This design was run with a modified .lib file in place of the original IHP SG13G2 PDK's. Gate delays, capacitances and power were changed (see the excerpt below), so these are not the results of the original IHP SG13G2. The PDK's .lef, .gds and wire RC files are unchanged.

<file path="src/rtl/measurement_sequencer.sv">
// Measurement sequencer: turns selector command pulses into ADC conversion
// starts, captures the result, and streams it to the UART as two bytes (MSB first).
module measurement_sequencer #(
  parameter int DATA_W         = 12,
  parameter int TIMEOUT_CYCLES = 100000
) (
  input  logic              clk,
  input  logic              rst,
  input  logic              cmd_sample,
  input  logic              cmd_send,
  input  logic              cmd_reset,
  input  logic              adc_done,
  input  logic [DATA_W-1:0] adc_data,
  input  logic              tx_busy,
  output logic              adc_start,
  output logic              tx_start,
  output logic [7:0]        tx_data,
  output logic [DATA_W-1:0] sample,
  output logic              sample_valid,
  output logic              busy,
  output logic              err_timeout,
  output logic [7:0]        sample_count
);

  // Wide enough to hold TIMEOUT_CYCLES-1 even for tiny timeouts.
  localparam int TW = $clog2(TIMEOUT_CYCLES + 1);
  localparam logic [TW-1:0] T_MAX = TW'(TIMEOUT_CYCLES - 1);

  typedef enum logic [2:0] {
    IDLE, START, CONV, TX_HI, WAIT_HI, TX_LO, WAIT_LO
  } state_t;

  state_t          state, state_nxt;
  logic [TW-1:0]   timer, timer_nxt;
  logic            first, first_nxt;   // first WAIT_* cycle: UART has not raised busy yet

  logic              adc_start_nxt, tx_start_nxt, sample_valid_nxt;
  logic              busy_nxt, err_timeout_nxt;
  logic [7:0]        tx_data_nxt, sample_count_nxt;
  logic [DATA_W-1:0] sample_nxt;
  logic [15:0]       sample_ext;

  assign sample_ext = 16'(sample);

  // State register plus internal timing registers.
  always_ff @(posedge clk or posedge rst) begin
    if (rst) begin
      state <= IDLE;
      timer <= '0;
      first <= 1'b0;
    end else begin
      state <= state_nxt;
      timer <= timer_nxt;
      first <= first_nxt;
    end
  end

  // Next-state logic; cmd_reset overrides everything.
  always_comb begin
    state_nxt = state;
    if (cmd_reset) begin
      state_nxt = IDLE;
    end else begin
      case (state)
        IDLE: begin
          if (cmd_sample)                     state_nxt = START;
          else if (cmd_send && sample_valid)  state_nxt = TX_HI;
        end
        START:   state_nxt = CONV;
        CONV:    if (adc_done || timer == T_MAX) state_nxt = IDLE;
        TX_HI:   if (!tx_busy) state_nxt = WAIT_HI;
        WAIT_HI: if (!first && !tx_busy) state_nxt = TX_LO;
        TX_LO:   if (!tx_busy) state_nxt = WAIT_LO;
        WAIT_LO: if (!first && !tx_busy) state_nxt = IDLE;
        default: state_nxt = IDLE;
      endcase
    end
  end

  // Next values of the registered outputs; pulses are raised one cycle
  // early so they appear in the cycle the FSM sits in the matching state.
  always_comb begin
    adc_start_nxt    = 1'b0;
    tx_start_nxt     = 1'b0;
    tx_data_nxt      = tx_data;
    sample_nxt       = sample;
    sample_valid_nxt = sample_valid;
    err_timeout_nxt  = err_timeout;
    sample_count_nxt = sample_count;
    timer_nxt        = timer;
    first_nxt        = 1'b0;
    busy_nxt         = (state_nxt != IDLE);
    if (cmd_reset) begin
      tx_data_nxt      = '0;
      sample_nxt       = '0;
      sample_valid_nxt = 1'b0;
      err_timeout_nxt  = 1'b0;
      sample_count_nxt = '0;
      timer_nxt        = '0;
    end else begin
      case (state)
        IDLE:  adc_start_nxt = cmd_sample;
        START: timer_nxt = '0;
        CONV: begin
          timer_nxt = timer + 1'b1;
          if (adc_done) begin
            sample_nxt       = adc_data;
            sample_valid_nxt = 1'b1;
            err_timeout_nxt  = 1'b0;
            sample_count_nxt = sample_count + 8'd1;
          end else if (timer == T_MAX) begin
            err_timeout_nxt  = 1'b1;
          end
        end
        TX_HI: if (!tx_busy) begin
          tx_start_nxt = 1'b1;
          tx_data_nxt  = sample_ext[15:8];
          first_nxt    = 1'b1;
        end
        TX_LO: if (!tx_busy) begin
          tx_start_nxt = 1'b1;
          tx_data_nxt  = sample_ext[7:0];
          first_nxt    = 1'b1;
        end
        default: ;
      endcase
    end
  end

  // Output registers.
  always_ff @(posedge clk or posedge rst) begin
    if (rst) begin
      adc_start    <= 1'b0;
      tx_start     <= 1'b0;
      tx_data      <= '0;
      sample       <= '0;
      sample_valid <= 1'b0;
      busy         <= 1'b0;
      err_timeout  <= 1'b0;
      sample_count <= '0;
    end else begin
      adc_start    <= adc_start_nxt;
      tx_start     <= tx_start_nxt;
      tx_data      <= tx_data_nxt;
      sample       <= sample_nxt;
      sample_valid <= sample_valid_nxt;
      busy         <= busy_nxt;
      err_timeout  <= err_timeout_nxt;
      sample_count <= sample_count_nxt;
    end
  end

endmodule

</file>
<file path="config.mk">
export PLATFORM = ihp-sg13g2
export DESIGN_NAME = measurement_sequencer
export DESIGN_NICKNAME = d
export VERILOG_FILES = /design/src/rtl/measurement_sequencer.sv
export SDC_FILE = /design/constraint.sdc
export NUM_CORES = 1
export LEC_CHECK = 0
export ABC_CLOCK_PERIOD_IN_PS = 1000
export BUFFER_PORTS_ARGS = -buffer_cell sg13g2_buf_4
export CAP_MARGIN = 20
export CORE_UTILIZATION = 45
export CTS_BUF_LIST = sg13g2_buf_8
export DETAILED_ROUTE_END_ITERATION = 8
export LIB_FILES = /design/modified/sg13g2_stdcell_typ_1p20V_25C.lib
export PLACE_DENSITY = 0.72
export SYNTH_ARGS = -nofsm -noshare
export SYNTH_HDL_FRONTEND = slang
export SYNTH_SLANG_ARGS = --single-unit
export TNS_END_PERCENT = 5
</file>
<file path="constraint.sdc">
create_clock -name clk -period 1 [get_ports clk]
set_input_delay 0.2 -clock clk [delete_from_list [all_inputs] [get_ports clk]]
set_output_delay 0.2 -clock clk [all_outputs]
set_load 0.01 [all_outputs]
</file>
<file path="ihp-sg13g2_excerpts/config.mk">
# From ihp-sg13g2/config.mk (excerpt)
# A value set with ?= is a default, which the design's own settings replace.
export DONT_USE_CELLS += \
sg13g2_lgcp_1 \
sg13g2_sighold \
sg13g2_slgcp_1 \
sg13g2_dfrbp_2
export IO_PLACER_V ?= Metal2
export IO_PLACER_H ?= Metal3
export CORE_MARGIN ?= 17.5
export PLACE_DENSITY ?= 0.65
export MIN_ROUTING_LAYER    ?= Metal2
export MAX_ROUTING_LAYER    ?= Metal5
</file>
<file path="ihp-sg13g2_excerpts/tech.lef">
# From ihp-sg13g2/lef/sg13g2_tech.lef (excerpt)
LAYER Metal1
  TYPE ROUTING ;
  DIRECTION HORIZONTAL ;
  PITCH 0.42 ;
  WIDTH 0.16 ;
END Metal1
LAYER Metal2
  TYPE ROUTING ;
  DIRECTION VERTICAL ;
  PITCH 0.48 ;
  WIDTH 0.20 ;
END Metal2
LAYER Metal3
  TYPE ROUTING ;
  DIRECTION HORIZONTAL ;
  PITCH 0.42 ;
  WIDTH 0.20 ;
END Metal3
LAYER Metal4
  TYPE ROUTING ;
  DIRECTION VERTICAL ;
  PITCH 0.48 ;
  WIDTH 0.20 ;
END Metal4
LAYER Metal5
  TYPE ROUTING ;
  DIRECTION HORIZONTAL ;
  PITCH 0.42 ;
  WIDTH 0.20 ;
END Metal5
# From ihp-sg13g2/lef/sg13g2_stdcell.lef (excerpt)
SITE CoreSite
  CLASS CORE ;
  SIZE 0.48 BY 3.78 ;
END CoreSite
</file>
<file path="ihp-sg13g2_excerpts/setRC.tcl">
# From ihp-sg13g2/setRC.tcl (excerpt)
# Resistance in kohm and capacitance in pF, per um of wire. Final timing uses extracted values instead.
set_layer_rc -layer Metal2 -resistance 2.53519E-03 -capacitance 1.69121E-04
set_layer_rc -layer Metal3 -resistance 1.54329E-03 -capacitance 1.82832E-04
set_layer_rc -layer Metal4 -resistance 6.31424E-04 -capacitance 1.66454E-04
set_layer_rc -layer Metal5 -resistance 6.84051E-04 -capacitance 8.57431E-05
set_wire_rc -signal -resistance 2.07259E-03 -capacitance 1.73072E-04
set_wire_rc -clock -resistance 2.48603E-03 -capacitance 1.44812E-04
</file>
<file path="ihp-sg13g2_excerpts/modified/cells.lib">
/* modified .lib: these are not the original PDK's values */
/* An excerpt, not the whole library; the values are the modified ones that the flow read. It holds,
   for a selection of cell families, the type with the most total area after synthesis (run 1). It
   also covers part of the worst setup path after synthesis (run 1). Delay tables are given for some
   arcs of that path, cut to the rows and columns near its slews and loads. Of an arc's conditions,
   only those that set its delay on the path are kept. The other tables are samples, cut to their
   first index points. Everything else is left out. */
/* /design/modified/sg13g2_stdcell_typ_1p20V_25C.lib (modified) */
library (sg13g2_stdcell_typ_1p20V_25C) {
  delay_model : table_lookup;
  capacitive_load_unit (1,pf);
  leakage_power_unit : "1pW";
  time_unit : "1ns";
  voltage_unit : "1V";
  input_threshold_pct_fall : 50;
  input_threshold_pct_rise : 50;
  nom_voltage : 1.2;
  output_threshold_pct_fall : 50;
  output_threshold_pct_rise : 50;
  slew_lower_threshold_pct_fall : 20;
  slew_lower_threshold_pct_rise : 20;
  slew_upper_threshold_pct_fall : 80;
  slew_upper_threshold_pct_rise : 80;
  power_lut_template (POWER_7x7ds1) {
    variable_1 : input_transition_time;
    variable_2 : total_output_net_capacitance;
  }
  lu_table_template (TIMING_DELAY_7x7ds1) {
    variable_1 : input_net_transition;
    variable_2 : total_output_net_capacitance;
  }
  power_lut_template (passive_POWER_7x1ds1) {
    variable_1 : input_transition_time;
  }
  cell (sg13g2_a21oi_1) {
    area : 9.072;
    cell_leakage_power : 190.032;
    pin (Y) {
      direction : "output";
      function : "!((A1*A2)+B1)";
      max_capacitance : 0.3;
      timing () {
        related_pin : "A1";
        timing_sense : negative_unate;
        timing_type : combinational;
        cell_rise (TIMING_DELAY_7x7ds1) {
          index_1 ("0.0186, 0.0966, 0.174");
          index_2 ("0.001, 0.0234");
          values ( \
            "0.032368, 0.123305", \
            "0.050127, 0.145702", \
            "0.0598483, 0.164532" \
          );
        }
      }
    }
    pin (A1) {
      direction : "input";
      capacitance : 0.00346601;
      rise_capacitance : 0.00343381;
      fall_capacitance : 0.00349821;
    }
    pin (A2) {
      direction : "input";
      capacitance : 0.00350691;
      rise_capacitance : 0.00356019;
      fall_capacitance : 0.00345363;
    }
    pin (B1) {
      direction : "input";
      capacitance : 0.00331003;
      rise_capacitance : 0.00339112;
      fall_capacitance : 0.00322896;
    }
  }
  cell (sg13g2_and3_1) {
    area : 12.7008;
    cell_leakage_power : 165.728;
    pin (X) {
      direction : "output";
      function : "(A*B*C)";
      max_capacitance : 0.3;
      timing () {
        related_pin : "A";
        timing_sense : positive_unate;
        timing_type : combinational;
        cell_rise (TIMING_DELAY_7x7ds1) {
          index_1 ("0.0186, 0.0966");
          index_2 ("0.001, 0.0234");
          values ( \
            "0.0872034, 0.160543", \
            "0.118049, 0.191883" \
          );
        }
      }
    }
    pin (A) {
      direction : "input";
      capacitance : 0.00261179;
      rise_capacitance : 0.00260446;
      fall_capacitance : 0.00261911;
    }
    pin (B) {
      direction : "input";
      capacitance : 0.00258984;
      rise_capacitance : 0.00263323;
      fall_capacitance : 0.00254646;
    }
    pin (C) {
      direction : "input";
      capacitance : 0.00259815;
      rise_capacitance : 0.00265391;
      fall_capacitance : 0.0025424;
    }
  }
  cell (sg13g2_buf_1) {
    area : 7.2576;
    cell_leakage_power : 210.705;
    pin (X) {
      direction : "output";
      function : "A";
      max_capacitance : 0.3;
      timing () {
        related_pin : "A";
        timing_sense : positive_unate;
        timing_type : combinational;
        cell_rise (TIMING_DELAY_7x7ds1) {
          index_1 ("0.0186, 0.0966, 0.174");
          index_2 ("0.001, 0.0234, 0.039");
          values ( \
            "0.0472159, 0.109549, 0.150946", \
            "0.0788256, 0.141767, 0.183231", \
            "0.0985986, 0.16224, 0.203626" \
          );
        }
      }
    }
    pin (A) {
      direction : "input";
      capacitance : 0.0026708;
      rise_capacitance : 0.00270542;
      fall_capacitance : 0.00263618;
    }
  }
  cell (sg13g2_dfrbpq_1) {
    area : 48.9888;
    cell_leakage_power : 1123.14;
    pin (Q) {
      direction : "output";
      function : "IQ";
      max_capacitance : 0.3;
      timing () {
        related_pin : "CLK";
        timing_sense : non_unate;
        timing_type : rising_edge;
        cell_rise (TIMING_DELAY_7x7ds1) {
          index_1 ("0.0186, 0.0966");
          index_2 ("0.001, 0.0234");
          values ( \
            "0.0828454, 0.117425", \
            "0.102758, 0.137642" \
          );
        }
      }
    }
    pin (CLK) {
      direction : "input";
      capacitance : 0.00279738;
      rise_capacitance : 0.00299904;
      fall_capacitance : 0.0025621;
      internal_power () {
        rise_power (passive_POWER_7x1ds1) {
          index_1 ("0.0186, 0.0966, 0.174");
          values ( \
            "0.0156865, 0.0151379, 0.0151754" \
          );
        }
      }
    }
    pin (D) {
      direction : "input";
      capacitance : 0.00143382;
      rise_capacitance : 0.00142363;
      fall_capacitance : 0.00144402;
    }
    pin (RESET_B) {
      direction : "input";
      capacitance : 0.00513753;
      rise_capacitance : 0.00514756;
      fall_capacitance : 0.00512916;
    }
    ff (IQ,IQN) {
      clear : "RESET_B'";
      clocked_on : "CLK";
      next_state : "D";
    }
  }
  cell (sg13g2_inv_1) {
    area : 5.4432;
    cell_leakage_power : 100.805;
    pin (Y) {
      direction : "output";
      function : "!(A)";
      max_capacitance : 0.3;
      timing () {
        related_pin : "A";
        timing_sense : negative_unate;
        timing_type : combinational;
        cell_rise (TIMING_DELAY_7x7ds1) {
          index_1 ("0.0186, 0.0966, 0.174");
          index_2 ("0.001, 0.0234");
          values ( \
            "0.0121332, 0.0500892", \
            "0.0235017, 0.0751536", \
            "0.029181, 0.0950077" \
          );
        }
      }
    }
    pin (A) {
      direction : "input";
      capacitance : 0.00298215;
      rise_capacitance : 0.00303597;
      fall_capacitance : 0.00292834;
    }
  }
  cell (sg13g2_mux2_1) {
    area : 18.144;
    cell_leakage_power : 263.583;
    pin (X) {
      direction : "output";
      function : "(!S*A0)+(S*A1)";
      max_capacitance : 0.3;
      timing () {
        related_pin : "A0";
        timing_sense : positive_unate;
        timing_type : combinational;
        cell_rise (TIMING_DELAY_7x7ds1) {
          index_1 ("0.0186, 0.0966, 0.174");
          index_2 ("0.001, 0.0234, 0.039");
          values ( \
            "0.0699862, 0.132546, 0.171869", \
            "0.101446, 0.1643, 0.203709", \
            "0.122854, 0.1865, 0.226035" \
          );
        }
      }
    }
    pin (A0) {
      direction : "input";
      capacitance : 0.00261372;
      rise_capacitance : 0.00265363;
      fall_capacitance : 0.0025738;
    }
    pin (A1) {
      direction : "input";
      capacitance : 0.00271153;
      rise_capacitance : 0.00275129;
      fall_capacitance : 0.00267178;
    }
    pin (S) {
      direction : "input";
      capacitance : 0.00474729;
      rise_capacitance : 0.00479079;
      fall_capacitance : 0.00470379;
    }
  }
  cell (sg13g2_nand2_1) {
    area : 7.2576;
    cell_leakage_power : 95.0574;
    pin (Y) {
      direction : "output";
      function : "!(A*B)";
      max_capacitance : 0.3;
      internal_power () {
        related_pin : "B";
        rise_power (POWER_7x7ds1) {
          index_1 ("0.0186, 0.0966");
          index_2 ("0.001, 0.0234, 0.039");
          values ( \
            "0.00270459, 0.00290915, 0.00287493", \
            "0.00249308, 0.00272041, 0.00272762" \
          );
        }
      }
    }
    pin (A) {
      direction : "input";
      capacitance : 0.00277049;
      rise_capacitance : 0.00281053;
      fall_capacitance : 0.00273045;
    }
    pin (B) {
      direction : "input";
      capacitance : 0.002859;
      rise_capacitance : 0.00297219;
      fall_capacitance : 0.00274579;
    }
  }
  cell (sg13g2_nand4_1) {
    area : 10.8864;
    pin (Y) {
      direction : "output";
      function : "!(A*B*C*D)";
      max_capacitance : 0.3;
      timing () {
        related_pin : "C";
        timing_sense : negative_unate;
        timing_type : combinational;
        cell_fall (TIMING_DELAY_7x7ds1) {
          index_1 ("0.174, 0.3294, 0.6408");
          index_2 ("0.001, 0.0234, 0.039");
          values ( \
            "0.104349, 0.266195, 0.37127", \
            "0.126851, 0.305992, 0.414423", \
            "0.157117, 0.373838, 0.491818" \
          );
        }
      }
    }
    pin (A) {
      direction : "input";
      capacitance : 0.00275619;
      rise_capacitance : 0.00278637;
      fall_capacitance : 0.002726;
    }
    pin (B) {
      direction : "input";
      capacitance : 0.00288993;
      rise_capacitance : 0.0029827;
      fall_capacitance : 0.00279714;
    }
    pin (C) {
      direction : "input";
      capacitance : 0.00290791;
      rise_capacitance : 0.00301288;
      fall_capacitance : 0.00280293;
    }
    pin (D) {
      direction : "input";
      capacitance : 0.00287937;
      rise_capacitance : 0.00299642;
      fall_capacitance : 0.00276232;
    }
  }
  cell (sg13g2_nor2_1) {
    area : 7.2576;
    cell_leakage_power : 88.7281;
    pin (Y) {
      direction : "output";
      function : "!(A+B)";
      max_capacitance : 0.3;
      internal_power () {
        related_pin : "B";
        rise_power (POWER_7x7ds1) {
          index_1 ("0.0186, 0.0966, 0.174");
          index_2 ("0.001, 0.0234");
          values ( \
            "0.00388612, 0.00461298", \
            "0.003741, 0.00417232", \
            "0.00400908, 0.00413384" \
          );
        }
      }
    }
    pin (A) {
      direction : "input";
      capacitance : 0.00288865;
      rise_capacitance : 0.00286157;
      fall_capacitance : 0.00291572;
    }
    pin (B) {
      direction : "input";
      capacitance : 0.00277311;
      rise_capacitance : 0.00284313;
      fall_capacitance : 0.00270307;
    }
  }
  cell (sg13g2_nor4_2) {
    area : 21.7728;
    pin (Y) {
      direction : "output";
      function : "!(A+B+C+D)";
      max_capacitance : 0.6;
      timing () {
        related_pin : "B";
        timing_sense : negative_unate;
        timing_type : combinational;
        cell_rise (TIMING_DELAY_7x7ds1) {
          index_1 ("0.174, 0.3294, 0.6408");
          index_2 ("0.001, 0.0468, 0.078");
          values ( \
            "0.0934189, 0.270359, 0.387082", \
            "0.107752, 0.295726, 0.413077", \
            "0.125046, 0.34086, 0.463337" \
          );
        }
      }
    }
    pin (A) {
      direction : "input";
      capacitance : 0.00547094;
      rise_capacitance : 0.00540773;
      fall_capacitance : 0.00553413;
    }
    pin (B) {
      direction : "input";
      capacitance : 0.0054313;
      rise_capacitance : 0.00541482;
      fall_capacitance : 0.00544778;
    }
    pin (C) {
      direction : "input";
      capacitance : 0.00538846;
      rise_capacitance : 0.00541514;
      fall_capacitance : 0.00536177;
    }
    pin (D) {
      direction : "input";
      capacitance : 0.00525727;
      rise_capacitance : 0.00543275;
      fall_capacitance : 0.0050818;
    }
  }
  cell (sg13g2_o21ai_1) {
    area : 9.072;
    cell_leakage_power : 167.165;
    pin (Y) {
      direction : "output";
      function : "!((A1+A2)*B1)";
      max_capacitance : 0.3;
      timing () {
        related_pin : "A2";
        timing_sense : negative_unate;
        timing_type : combinational;
        cell_rise (TIMING_DELAY_7x7ds1) {
          index_1 ("0.0186, 0.0966");
          index_2 ("0.001, 0.0234, 0.039");
          values ( \
            "0.0385993, 0.1428, 0.213666", \
            "0.0580123, 0.166315, 0.237413" \
          );
        }
      }
    }
    pin (A1) {
      direction : "input";
      capacitance : 0.00431558;
      rise_capacitance : 0.00443415;
      fall_capacitance : 0.00419702;
    }
    pin (A2) {
      direction : "input";
      capacitance : 0.00427597;
      rise_capacitance : 0.00451525;
      fall_capacitance : 0.00403668;
    }
    pin (B1) {
      direction : "input";
      capacitance : 0.00410833;
      rise_capacitance : 0.00422351;
      fall_capacitance : 0.00399314;
    }
  }
  cell (sg13g2_or3_1) {
    area : 12.7008;
    cell_leakage_power : 179.227;
    pin (X) {
      direction : "output";
      function : "(A+B+C)";
      max_capacitance : 0.3;
      timing () {
        related_pin : "A";
        timing_sense : positive_unate;
        timing_type : combinational;
        cell_rise (TIMING_DELAY_7x7ds1) {
          index_1 ("0.0186, 0.0966");
          index_2 ("0.001, 0.0234");
          values ( \
            "0.0419617, 0.0859281", \
            "0.0685373, 0.11276" \
          );
        }
      }
    }
    pin (A) {
      direction : "input";
      capacitance : 0.00256829;
      rise_capacitance : 0.00257876;
      fall_capacitance : 0.00255782;
    }
    pin (B) {
      direction : "input";
      capacitance : 0.00250235;
      rise_capacitance : 0.00253874;
      fall_capacitance : 0.00246597;
    }
    pin (C) {
      direction : "input";
      capacitance : 0.00237905;
      rise_capacitance : 0.0024744;
      fall_capacitance : 0.00228371;
    }
  }
  cell (sg13g2_xor2_1) {
    area : 14.5152;
    cell_leakage_power : 354.849;
    pin (X) {
      direction : "output";
      function : "(A^B)";
      max_capacitance : 0.3;
      timing () {
        related_pin : "B";
        timing_sense : positive_unate;
        timing_type : combinational;
        when : "!A";
        cell_fall (TIMING_DELAY_7x7ds1) {
          index_1 ("0.0186, 0.0966");
          index_2 ("0.001, 0.0234");
          values ( \
            "0.0453401, 0.0794506", \
            "0.0628197, 0.097739" \
          );
        }
      }
    }
    pin (A) {
      direction : "input";
      capacitance : 0.00620489;
      rise_capacitance : 0.00627874;
      fall_capacitance : 0.00613103;
    }
    pin (B) {
      direction : "input";
      capacitance : 0.00554646;
      rise_capacitance : 0.00563411;
      fall_capacitance : 0.00545881;
    }
  }
}
</file>
# results with the modified .lib
**Word level (Yosys, flattened, before mapping)**

Cells that the tools add are included.

- Register bits after elaboration: 53
- Input bits: 19
- Output and inout bits: 33
- Word-level logic and storage cells: 70

- Add/sub/neg operators: 2
- Equality and inequality tests: 9
- Muxes and demuxes: 33
- Reductions and logical operators: 16

Operators with widths:

| kind | count |
|---|---|
| 8-bit 2-to-1 mux | 6 |
| 12-bit 2-to-1 mux | 3 |
| 17-bit case mux with 2 select lines | 1 |
| 3-bit 2-to-1 mux | 8 |
| 3-bit case mux with 7 select lines | 1 |
| 17-bit by 1-bit adder with 17-bit output (second input constant) | 1 |
| 17-bit == test (second input constant) | 1 |
| 17-bit 2-to-1 mux | 1 |
| 8-bit case mux with 2 select lines | 1 |
| 1-bit 2-to-1 mux | 12 |
| 3-bit nonzero test | 4 |
| 3-bit == test (second input constant) | 3 |
| 8-bit by 1-bit adder with 8-bit output (second input constant) | 1 |
| 3-bit by 2-bit == test with 1-bit output (second input constant) | 2 |
| 3-bit inequality test (second input constant) | 2 |
| 2-bit AND reduction | 2 |
| 2-bit nonzero test | 2 |
| 3-bit by 1-bit == test with 1-bit output (second input constant) | 1 |
| 3-bit zero test | 1 |
| 3-bit AND reduction | 1 |
| 1-bit logical AND | 2 |
| 1-bit zero test | 2 |
| 2-bit OR reduction | 1 |
| 1-bit logical OR | 1 |

**Longest topological paths before layout**

Gate-level depths: netlist (run 1).

- Depth in word-level cells: 6
- Depth in mapped cells: 7
- Mapped depth without buffers: 5

**Worst setup path before layout (run 1)**

OpenSTA, ideal clock, no wires.

- Path kind: register -> register
- Start: reg timer[0]
- End: reg timer[16]
- Library setup time: 0.064 ns
- Arrival time: 0.745 ns
- Required time: 0.936 ns
- Path slack: 0.190 ns
- Stages on the path, launching flop included: 6
- Cells stage by stage: dfrbpq_1 -> nand4_1 -> nor4_2 -> nand4_1 -> xor2_1 -> o21ai_1

- Word-level cells in the longest chain between the ends: 3

Ends and longest elaborated chain:

| element | RTL line | text |
|---|---|---|
| from (decl) | 34 | `logic [TW-1:0] timer, timer_nxt;` |
| from (signal assigned) | 53 | `timer <= timer_nxt;` |
| 17-bit by 1-bit adder with 17-bit output | 105 | `timer_nxt = timer + 1'b1;` |
| 17-bit case mux with 2 select lines | 101 | `case (state)` |
| 17-bit 2-to-1 mux | 93 | `if (cmd_reset) begin` |

Every way passes these cells.
A chain may end at the register's enable or synchronous reset.

**Worst setup path after layout (run 1)**

- Start: reg timer[0]
- End: reg busy

- Word-level cells in the longest chain between the ends: 6

Ends and longest elaborated chain:

| element | RTL line | text |
|---|---|---|
| 17-bit == test | 70 | `CONV: if (adc_done \|\| timer == T_MAX) state_nxt = IDLE;` |
| 1-bit logical OR | 70 |  |
| 3-bit 2-to-1 mux | 70 |  |
| 3-bit case mux with 7 select lines | 64 | `case (state)` |
| 3-bit 2-to-1 mux | 61 | `if (cmd_reset) begin` |
| 3-bit nonzero test | 92 | `busy_nxt = (state_nxt != IDLE);` |
| net busy_nxt | 38 | `logic busy_nxt, err_timeout_nxt;` |
| to (signal assigned) | 147 | `busy <= busy_nxt;` |
| to (decl) | 20 | `output logic busy,` |

The timed path passes the listed nets, and every way through them passes these cells.

**The excerpt's cells in the synthesized netlist (run 1)**

Cells by type:

| cell type | count | area of all instances (µm²) |
|---|---|---|
| dfrbpq_1 | 53 | 2596.4 |
| nand2_1 | 46 | 333.8 |
| nor2_1 | 34 | 246.8 |
| a21oi_1 | 25 | 226.8 |
| xor2_1 | 14 | 203.2 |
| mux2_1 | 7 | 127.0 |
| o21ai_1 | 12 | 108.9 |
| buf_1 | 10 | 72.6 |
| inv_1 | 10 | 54.4 |
| nand4_1 | 5 | 54.4 |
| and3_1 | 3 | 38.1 |
| or3_1 | 2 | 25.4 |
| nor4_2 | 1 | 21.8 |
| other types (16) | 59 | 635.0 |
| all cells | 281 | 4744.6 |

**Cell delays on the worst setup path before layout (run 1)**

OpenSTA, ideal clock, no wires.

- Path kind: register -> register
- Launch clock arrival: 0.0000 ns

Arcs:

| cell type | pins | edge in and out | input slew (ns) | fanout | load capacitance (pF) | arc delay (ns) |
|---|---|---|---|---|---|---|
| dfrbpq_1 | CLK to Q | rise to rise | 0.0000 | 7 | 0.0223 | 0.1109 |
| nand4_1 | B to Y | rise to fall | 0.0524 | 5 | 0.0168 | 0.1787 |
| nor4_2 | B to Y | fall to rise | 0.1844 | 9 | 0.0294 | 0.2047 |
| nand4_1 | C to Y | rise to fall | 0.1938 | 1 | 0.0055 | 0.1399 |
| xor2_1 | B to X | fall to fall | 0.0942 | 1 | 0.0040 | 0.0670 |
| o21ai_1 | A2 to Y | fall to rise | 0.0321 | 1 | 0.0014 | 0.0440 |

- Arrival time: 0.7452 ns
- Required time: 0.9356 ns
- Path slack: 0.1904 ns

# results with the modified .lib
==> results of run 1 <==
==> layout make-up <==
type	count	area, um^2
inverters	10	54.4
clock inverters	3	16.3
repair buffers	81	1000
multi-input cells	204	1970
fillers	549	4190
flip-flops and latches	53	2600
clock buffers	9	212
==> state kept, by name (all words and copies together), names as in the netlist <==
register and flops:
sample_count 8, err_timeout 1, adc_start 1, state 3
tx_data 8, busy 1, sample 12, tx_start 1
sample_valid 1, timer 17
==> layer usage <==
| metal | up-vias | GRT usage | share of wire |
|---|---|---|---|
| Metal2 | 972 | 0.167 | 0.56 |
| Metal4 | 0 | 0 | 0.016 |
| Metal5 | - | 0 | 0 |
| Metal1 | 1147 | - | - |
| Metal3 | 26 | 0.0950 | 0.43 |
==> power by group through the flow <==
stage / sequential (mW) / combinational (mW) / clock [mW]
2_1_floorplan: 4.24 / 0.181 / 0
3_3_place_gp: 4.25 / 0.328 / 0
3_5_place_dp: 4.25 / 0.333 / 0
4_1_cts: 4.21 / 0.334 / 1.33
5_1_grt: 4.22 / 0.362 / 1.39
6_report: 4.21 / 0.331 / 1.30
==> kinds of logic after synthesis <==
family / count (synthesis)
buf+inv: 24
simple gates: 134
compound gates: 43
flops: 53
xor+xnor: 20
mux: 7
==> how the worst max path moves through the flow <==
stage | cells past startpoint | start | end | slack, ns
2_1_floorplan | 1 | rst | adc_start$_DFF_PP0_ | 0.19
3_3_place_gp | 6 | adc_done | sample_count[7]$_DFFE_PP0P_ | 0.17
3_5_place_dp | 6 | adc_done | sample_count[7]$_DFFE_PP0P_ | 0.16
4_1_cts | 5 | state[1]$_DFF_PP0_ | sample[10]$_DFFE_PP0P_ | 0.17
5_1_grt | 5 | state[1]$_DFF_PP0_ | sample[0]$_DFFE_PP0P_ | 0.09
6_report | 6 | timer[0]$_DFFE_PP0P_ | busy$_DFF_PP0_ | 0.18
==> critical path: cells and delay by family, from the launching register on <==
kind	cells	cell delay [ns]
buf+inv	1	0.13
flops	1	0.13
simple gates	5	0.50
==> cell usage in the layout, fill, tap and decap left out, types with 5 or more instances in the layout <==
master	n
nand2_1	46
o21ai_1	12
buf_2	5
nor2_1	34
inv_1	13
buf_4	51
xor2_1	14
nand3_1	17
nor4_1	6
buf_1	23
xnor2_1	6
a21oi_1	25
mux2_1	7
nor3_1	8
dfrbpq_1	53
nand4_1	5
buf_8	11
==> stage by stage <==
step                      std cells  cell area [um^2]
final                           360              5850
after global routing            360              5850
after CTS                       360              5850
after detailed placement        348              5620
after global placement          348              5620
after floorplan                 281              4740
==> impl_metrics.py, run 1 <==
metrics = {
    "sta": {
        "setup_tns_ns": 0,
        "fin_crit_ns": 0.820,
        "maxSlewHeadroom": 0.886,
        "fin_skew_ns": 0.00187,
        "tightest_slew_ns": 0.285,
        "finalHoldViolCount": 0,
        "hold-worst-slack_ns": 0.142,
        "setup_ws_ns": 0.180,
        "finalCritPeriodShare": 0.820,
        "setup_violations": 0,
        "clock.fmax_mhz": 1220,
        "rsz0062_at_grt": "no",
        "drv_fanout": 0,
        "drv_slew": 0,
    },
    "critical_path": {
        "cp_slowest_stage_delay_ns": 0.16,
        "worstPathRequired_ns": 1.11,
        "worst_setup_path_start_kind": "flip-flop",
        "r2r_slack_ns": 0.18,
        "critPathCaptureType": "flip-flop",
        "r2r_start": "timer[0]$_DFFE_PP0P_",
        "rr_endpoint": "busy$_DFF_PP0_",
        "critical_path_class": "reg -> reg",
        "rr_worst_depth": 6,
        "cp.arrival_ns": 0.93,
        "slowest_stage": "and4_1",
        "cp_cell_sequence": "nand4_1 -> buf_1 -> nor2_1 -> and4_1 -> or3_1 -> nand3_1",
        "cp_max_fo": 7,
    },
    "drt": {
        "finalWirelength_um": 8430,
        "vias": 2145,
        "wl_metal3_um": 3610,
        "drc": 0,
        "drt_iter0_drc": 136,
        "metal4_length_um": 131,
        "drtPass1Iterations": 4,
        "ant_nets": 0,
        "wl_metal2_um": 4680,
        "avgViaCountPerCell": 5.96,
        "wl_per_cell_um": 23.4,
    },
    "finish": {
        "final_util": 0.583,
        "n_antenna_cell": 0,
        "area_delta_synth_final_pct": 23.4,
        "drive_gt1_frac": 0.192,
        "fin_nets": 378,
    },
    "power_and_ir_drop": {
        "p_comb_frac": 0.057,
        "p_seq_frac": 0.721,
        "switching_power_uw": 706,
        "power.share.clock": 0.222,
        "peakVddDrop_mv": 9.97,
        "p_leak_nw": 401,
        "powerDensity_mw_per_mm2": 998,
        "intPower_mw": 5.14,
        "total_power_mw": 5.84,
        "swShare": 0.121,
    },
    "synth": {
        "synth_area_leaders": "dfrbpq_1 55%, nand2_1 7.0%, nor2_1 5.2%",
        "yosys.area_share.simple": 0.241,
        "synth_common_cells": "53 x dfrbpq_1, 46 x nand2_1, 34 x nor2_1",
        "synth_compound_area_frac": 0.0872,
        "synth_top_area_cell": "dfrbpq_1",
        "synth_xor_area_frac": 0.0612,
        "yosysUniqueCellTypes": 29,
        "ys_seq_area_frac": 0.547,
        "ys_ff_latch": 53,
        "ys.warnings.count": 1,
        "syn_nets": 300,
        "netlist_area_mm2": 0.00474,
        "yosys-mux-area-fraction": 0.0268,
        "synthCells": 281,
        "synth_ff_type": "dfrbpq_1",
        "synth_top_area_frac": 0.547,
        "synth_most_common_cell": "dfrbpq_1",
        "syn_avg_cell_area_um2": 16.9,
        "synth_comb_area_leader": "simple AND/OR/NAND/NOR gates",
    },
    "grt": {
        "grt_pass1_wl_um": 13700,
        "overflow": 0,
        "grt_max_degree": 9,
        "antenna_found_initial": 0,
        "grt_pass1_vias": 2219,
        "grt_use_total": 0.0632,
    },
    "clock_network": {
        "postCtsSetupRepairBufs": 0,
        "cts_tree": "built",
        "h-tree-depth": 3,
        "cts_num_sinks": 53,
        "insertion_delay_ns": 0.17,
        "cts_hold_buffers": 0,
        "cts_resized": 0,
        "root_buffer": "buf_8",
        "clockBufferDepth": 2,
        "cts_buffers": 9,
        "clk_pin_slew_ns": 0.03,
    },
    "floorplanning": {
        "die_area_mm2": 0.0190,
        "die_width_um": 138,
        "nWellTaps": 0,
        "rows": 26,
        "start_util": 0.472,
        "dieHeight_um": 138,
        "ios": 52,
        "fp.coreArea_mm2": 0.0100,
    },
    "placement": {
        "port_buffers": 51,
        "gp_congestion": 0.531,
        "dp_slack_ns": 0.163,
        "hpwl_um": 6670,
    },
    "min_path": {
        "hold_start": "cmd_sample",
        "min_path_type": "in -> reg",
        "worstHoldEndpoint": "adc_start$_DFF_PP0_",
        "hold_path_depth": 3,
    },
    "status": {
        "status": "complete, no violations",
    },
    "flow_run": {
        "cap_violations": 0,
    },
}
(Power assumes the default switching activity.)
==> run 2: changes to the inputs <==
- ABC_CLOCK_PERIOD_IN_PS: 1000 -> 800
- clock period: 1 -> 0.8 ns (I/O delays scaled with it)
# results with the modified .lib
==> run 2 against run 1 <==
Net effect: sequential share of layout area is 0.94 points lower; clock skew is 0.0021 ns higher; maximum frequency is 6.3% higher; wire length is 3.7% higher; critical path depth stayed put; count of clock-buffer cells in the layout stayed put; largest power group unchanged.
==> impl_metrics.py, run 2 (synthesized netlist as in run 1, its figures left out) <==
metrics = {
    "critical_path": {
        "cp_slowest_stage_delay_ns": 0.14,
        "cp_top_family": "simple AND/OR/NAND/NOR gates",
        "worst_setup_path_start_kind": "flip-flop",
        "cp_cell_sequence": "nand4_1 -> buf_2 -> nor4_2 -> buf_2 -> nand3_1 -> o21ai_1",
        "rr_worst_depth": 6,
        "critical_path_class": "reg -> reg",
        "cp_num_cells": 6,
        "worstPathRequired_ns": 0.91,
        "r2r_slack_ns": 0.03,
        "cp.arrival_ns": 0.88,
        "critPathCaptureType": "flip-flop",
        "slowest_stage": "buf_2",
        "cp_max_fo": 6,
        "crit_buf_inv": 2,
        "crit_top_cell": "buf_2",
    },
    "drt": {
        "ant_nets": 0,
        "vias": 2211,
        "drt_iter0_drc": 117,
        "drtPass1Iterations": 4,
        "avgViaCountPerCell": 5.99,
        "drc": 0,
        "finalWirelength_um": 8740,
        "wl_per_cell_um": 23.7,
    },
    "sta": {
        "drv_slew": 0,
        "hold-worst-slack_ns": 0.100,
        "maxSlewHeadroom": 0.912,
        "setup_violations": 0,
        "finalHoldViolCount": 0,
        "drv_fanout": 0,
        "fin_crit_ns": 0.772,
        "tightest_slew_ns": 0.221,
        "clock.fmax_mhz": 1300,
        "rsz0062_at_grt": "yes",
        "fin_skew_ns": 0.00401,
        "finalCritPeriodShare": 0.965,
    },
    "finish": {
        "regArea_mm2": 0.00260,
        "max_flop_register": "timer",
        "fin_nets": 387,
        "fillers": 548,
        "area_delta_synth_final_pct": 26.3,
        "largest_reg_flops": 17,
        "final_cell_mix": "51 x buf_4, 50 x dfrbpq_1, 46 x nand2_1",
        "top_regs": "timer: 17 flops, sample: 12 flops",
        "n_antenna_cell": 0,
        "final_common_cell": "buf_4",
        "multi_input_area_mm2": 0.00200,
        "drive_gt1_frac": 0.230,
    },
    "power_and_ir_drop": {
        "power.share.clock": 0.223,
        "switching_power_uw": 908,
        "intPower_mw": 6.45,
        "p_leak_nw": 394,
        "powerDensity_mw_per_mm2": 1230,
        "p_seq_frac": 0.716,
        "p_comb_frac": 0.061,
        "swShare": 0.123,
        "total_power_mw": 7.36,
        "peakVddDrop_mv": 16.1,
    },
    "floorplanning": {
        "ios": 52,
        "rows": 26,
        "dieHeight_um": 138,
        "start_util": 0.472,
        "die_width_um": 138,
        "fp.coreArea_mm2": 0.0100,
        "nWellTaps": 0,
        "die_area_mm2": 0.0190,
    },
    "clock_network": {
        "h-tree-depth": 3,
        "clockBufferDepth": 2,
        "cts_hold_buffers": 0,
        "cts_num_sinks": 53,
        "cts_buffers": 9,
        "insertion_delay_ns": 0.17,
        "clk_pin_slew_ns": 0.03,
        "cts_tree": "built",
        "root_buffer": "buf_8",
    },
    "grt": {
        "grt_pass1_wl_um": 13900,
        "antenna_found_initial": 0,
        "grt_max_degree": 9,
        "grt_use_total": 0.0639,
        "overflow": 0,
        "grt_pass1_vias": 2190,
    },
    "min_path": {
        "hold_path_depth": 3,
        "min_path_type": "in -> reg",
    },
    "placement": {
        "gp_congestion": 0.499,
        "hpwl_um": 6920,
        "port_buffers": 51,
    },
    "status": {
        "status": "complete, no violations",
    },
    "flow_run": {
        "cap_violations": 0,
    },
}
==> run 2: changes by cell type in the layout (fill, tap and decap cells not counted) <==
cell,before,now
a21oi_1,25,24
a21oi_2,0,1
buf_1,23,22
buf_2,5,13
buf_8,11,13
dfrbpq_1,53,50
dfrbpq_2,0,3
nand2b_1,1,0
nand2b_2,0,1
nor4_1,6,5
nor4_2,1,2
==> run 2: repair_timing <==
action                                  in CTS  in global routing
endpoints found under the setup margin       0                 23
gates resized for setup                      0                  9
setup buffers                                0                  1
==> run 2: per-layer routing <==
layer / wire [um] / track usage / share of wire / vias up
Metal5: 4 / 0 / 0.00046 / -
Metal4: 113 / 0 / 0.013 / 2
Metal3: 3700 / 0.0926 / 0.42 / 30
Metal2: 4930 / 0.173 / 0.56 / 1011
Metal1: - / - / - / 1168
==> run 2: path summary, 6_finish.rpt <==
path                                                from                        to
min in group asynchronous                            rst    sample[10]$_DFFE_PP0P_
worst min-delay path                          cmd_sample       adc_start$_DFF_PP0_
worst max register to register      timer[2]$_DFFE_PP0P_     timer[14]$_DFFE_PP0P_
max in group asynchronous                            rst     timer[15]$_DFFE_PP0P_
worst max-delay path                timer[2]$_DFFE_PP0P_     timer[14]$_DFFE_PP0P_
worst min register to register  sample_valid$_DFFE_PP0P_  sample_valid$_DFFE_PP0P_
==> run 2: worst register-to-register path, stage delays in order, from the launching register on <==
cell      delay (ns)
dfrbpq_2        0.11
nand4_1         0.09
buf_2           0.10
nor4_2          0.13
buf_2           0.14
nand3_1         0.08
o21ai_1         0.06
==> run 2: final cells by class <==
type	count	share of cell area
flip-flops and latches	53	0.434
multi-input cells	204	0.333
repair buffers	90	0.186
clock buffers	9	0.0354
inverters	10	0.00908
clock inverters	3	0.00272
==> run 2: power by group through the flow <==
stage	registers [mW]	logic, mW	clock network, mW
final	5.27	0.446	1.64
after global routing	5.27	0.484	1.75
after CTS	5.26	0.443	1.66
after detailed placement	5.31	0.442	0
after global placement	5.31	0.437	0
after floorplan	5.30	0.226	0
==> run 2: through the flow <==
step,setup WS [ns],cell area (um^2),TNS (ns),utilization,instances
floorplan,0.00991,4740,0,-,281
global placement,0.0237,5720,0,0.570,356
detailed placement,0.00841,5720,0,0.570,356
CTS,0.00479,5950,0,0.592,368
global route,-0.0157,5990,-0.0316,0.596,369
finish,0.0282,5990,0,0.596,369
==> run 3: changes to the inputs <==
- CELL_PAD_IN_SITES_DETAIL_PLACEMENT: not set -> 0
- CELL_PAD_IN_SITES_GLOBAL_PLACEMENT: not set -> 1
- CTS_CLUSTER_DIAMETER: not set -> 150
- PLACE_DENSITY: 0.72 -> 0.87
# results with the modified .lib
==> run 3 against run 2 <==
Net effect: via count shrank 3.1%; register-to-register slack better by 0.02 ns; combinational power grew 4.7%; maximum frequency rose by 2.7%; flip-flop and latch count did not move; power barely moved; cell count shrank 1.1%; largest cell class unchanged; highest routed layer is now Metal4.
==> impl_metrics.py, run 3 (synthesized netlist as in run 1, its figures left out) <==
metrics = {
    "grt": {
        "grt_pass1_vias": 2252,
        "grt_pass1_wl_um": 14400,
        "grt_use_total": 0.0672,
        "antenna_found_initial": 0,
        "overflow": 0,
        "grt_max_degree": 9,
    },
    "critical_path": {
        "worst_setup_path_start_kind": "flip-flop",
        "slowest_stage": "nor4_2",
        "critPathCaptureType": "flip-flop",
        "worstPathRequired_ns": 0.91,
        "rr_endpoint": "timer[12]$_DFFE_PP0P_",
        "r2r_start": "timer[0]$_DFFE_PP0P_",
        "critical_path_class": "reg -> reg",
        "cp_slowest_stage_delay_ns": 0.17,
        "r2r_slack_ns": 0.05,
        "cp_cell_sequence": "nand4_1 -> nor4_2 -> buf_2 -> a21oi_1 -> o21ai_1 -> nand2_1",
        "cp_top_family": "simple AND/OR/NAND/NOR gates",
        "cp.arrival_ns": 0.86,
        "cp_max_fo": 5,
        "rr_worst_depth": 6,
        "crit_buf_inv": 1,
    },
    "sta": {
        "finalCritPeriodShare": 0.939,
        "setup_violations": 0,
        "clock.fmax_mhz": 1330,
        "fin_skew_ns": 0.00267,
        "drv_fanout": 0,
        "tightest_slew_ns": 0.208,
        "rsz0062_at_grt": "yes",
        "drv_slew": 0,
        "fin_crit_ns": 0.752,
        "maxSlewHeadroom": 0.917,
        "finalHoldViolCount": 0,
    },
    "min_path": {
        "hold_start": "cmd_sample",
        "worstHoldEndpoint": "adc_start$_DFF_PP0_",
        "hold_path_depth": 3,
        "min_path_type": "in -> reg",
    },
    "drt": {
        "wl_metal3_um": 3910,
        "avgViaCountPerCell": 5.87,
        "vias": 2142,
        "wl_per_cell_um": 24.2,
        "drc": 0,
        "metal4_length_um": 170,
        "finalWirelength_um": 8830,
        "wl_metal2_um": 4740,
        "drtPass1Iterations": 4,
        "drt_iter0_drc": 95,
        "ant_nets": 0,
    },
    "finish": {
        "n_antenna_cell": 0,
        "drive_gt1_frac": 0.227,
        "largest_reg_flops": 17,
        "final_cell_area_mm2": 0.00598,
        "fin_nets": 383,
        "fillers": 544,
        "max_flop_register": "timer",
        "finalNonFillerCells": 365,
        "final_cell_mix": "56 x buf_4, 53 x dfrbpq_1, 46 x nand2_1",
        "final_common_cell": "buf_4",
        "final_util": 0.595,
        "area_delta_synth_final_pct": 26.1,
        "top_regs": "timer: 17 flops, sample: 12 flops",
    },
    "power_and_ir_drop": {
        "total_power_mw": 7.36,
        "p_leak_nw": 396,
        "peakVddDrop_mv": 12.5,
        "powerDensity_mw_per_mm2": 1230,
    },
    "clock_network": {
        "clk_pin_slew_ns": 0.03,
        "root_buffer": "buf_8",
        "h-tree-depth": 3,
        "insertion_delay_ns": 0.17,
        "cts_num_sinks": 53,
        "cts_hold_buffers": 0,
        "cts_tree": "built",
        "cts_buffers": 9,
        "clockBufferDepth": 2,
    },
    "floorplanning": {
        "dieHeight_um": 138,
        "fp.coreArea_mm2": 0.0100,
        "die_area_mm2": 0.0190,
        "ios": 52,
        "die_width_um": 138,
        "start_util": 0.472,
        "nWellTaps": 0,
        "rows": 26,
    },
    "placement": {
        "port_buffers": 51,
        "gp_congestion": 0.507,
        "hpwl_um": 6880,
        "placed_cells": 353,
        "dpl-instance-area_mm2": 0.00573,
    },
    "status": {
        "status": "complete, no violations",
    },
    "flow_run": {
        "cap_violations": 0,
    },
}
run 3: cell count changes in the layout (fill, tap and decap cells not counted), sizes merged:
cell | before | now
buf | 99 | 95
run 3: layer usage:
| metal | GRT usage | vias to the layer above | part of all wire |
|---|---|---|---|
| Metal5 | 0 | - | 0 |
| Metal3 | 0.105 | 24 | 0.44 |
| Metal2 | 0.172 | 956 | 0.54 |
| Metal1 | - | 1162 | - |
| Metal4 | 0 | 0 | 0.019 |
run 3: worst reg2reg max path, stage delays in order (launching register included):
cell and delay [ns]:
dfrbpq_1 0.09, nand4_1 0.16, nor4_2 0.17, buf_2 0.11, a21oi_1 0.04, o21ai_1 0.06, nand2_1 0.05
run 3: report_power, final:
| group | switching [mW] | internal, mW | total, mW |
|---|---|---|---|
| registers | 0.0324 | 5.22 | 5.25 |
| clock network | 0.653 | 0.982 | 1.64 |
| logic | 0.220 | 0.248 | 0.467 |
run 3: timing repair:
action / CTS / global route
setup endpoints to repair: 0 / 25
setup buffers: 0 / 0
resized for setup: 0 / 7
run 3: worst max path at each step:
stage | from | endpoint | slack (ns) | cells past startpoint
final | timer[0]$_DFFE_PP0P_ | timer[12]$_DFFE_PP0P_ | 0.05 | 6
after floorplan | timer[2]$_DFFE_PP0P_ | timer[15]$_DFFE_PP0P_ | 0.01 | 5
after detailed placement | adc_done | sample_count[7]$_DFFE_PP0P_ | 0.005 | 6
after global placement | adc_done | sample_count[7]$_DFFE_PP0P_ | 0.03 | 6
after global routing | timer[0]$_DFFE_PP0P_ | timer[12]$_DFFE_PP0P_ | -0.02 | 6
after CTS | timer[3]$_DFFE_PP0P_ | timer[14]$_DFFE_PP0P_ | 0.007 | 6
run 3: layout make-up:
class / instances / area [um^2] / share of cell area
repair buffers: 86 / 1110 / 0.186
clock buffers: 9 / 212 / 0.0355
multi-input cells: 204 / 1990 / 0.333
inverters: 10 / 54.4 / 0.00910
flip-flops and latches: 53 / 2600 / 0.434
clock inverters: 3 / 16.3 / 0.00273
run 3: through the flow:
step	setup slack, ns	hold WS [ns]	TNS, ns
global route	-0.0152	0.0799	-0.0289
floorplan	0.00991	0.152	0
global placement	0.0257	0.163	0
CTS	0.00748	0.0895	0
detailed placement	0.00490	0.163	0
finish	0.0485	0.0991	0
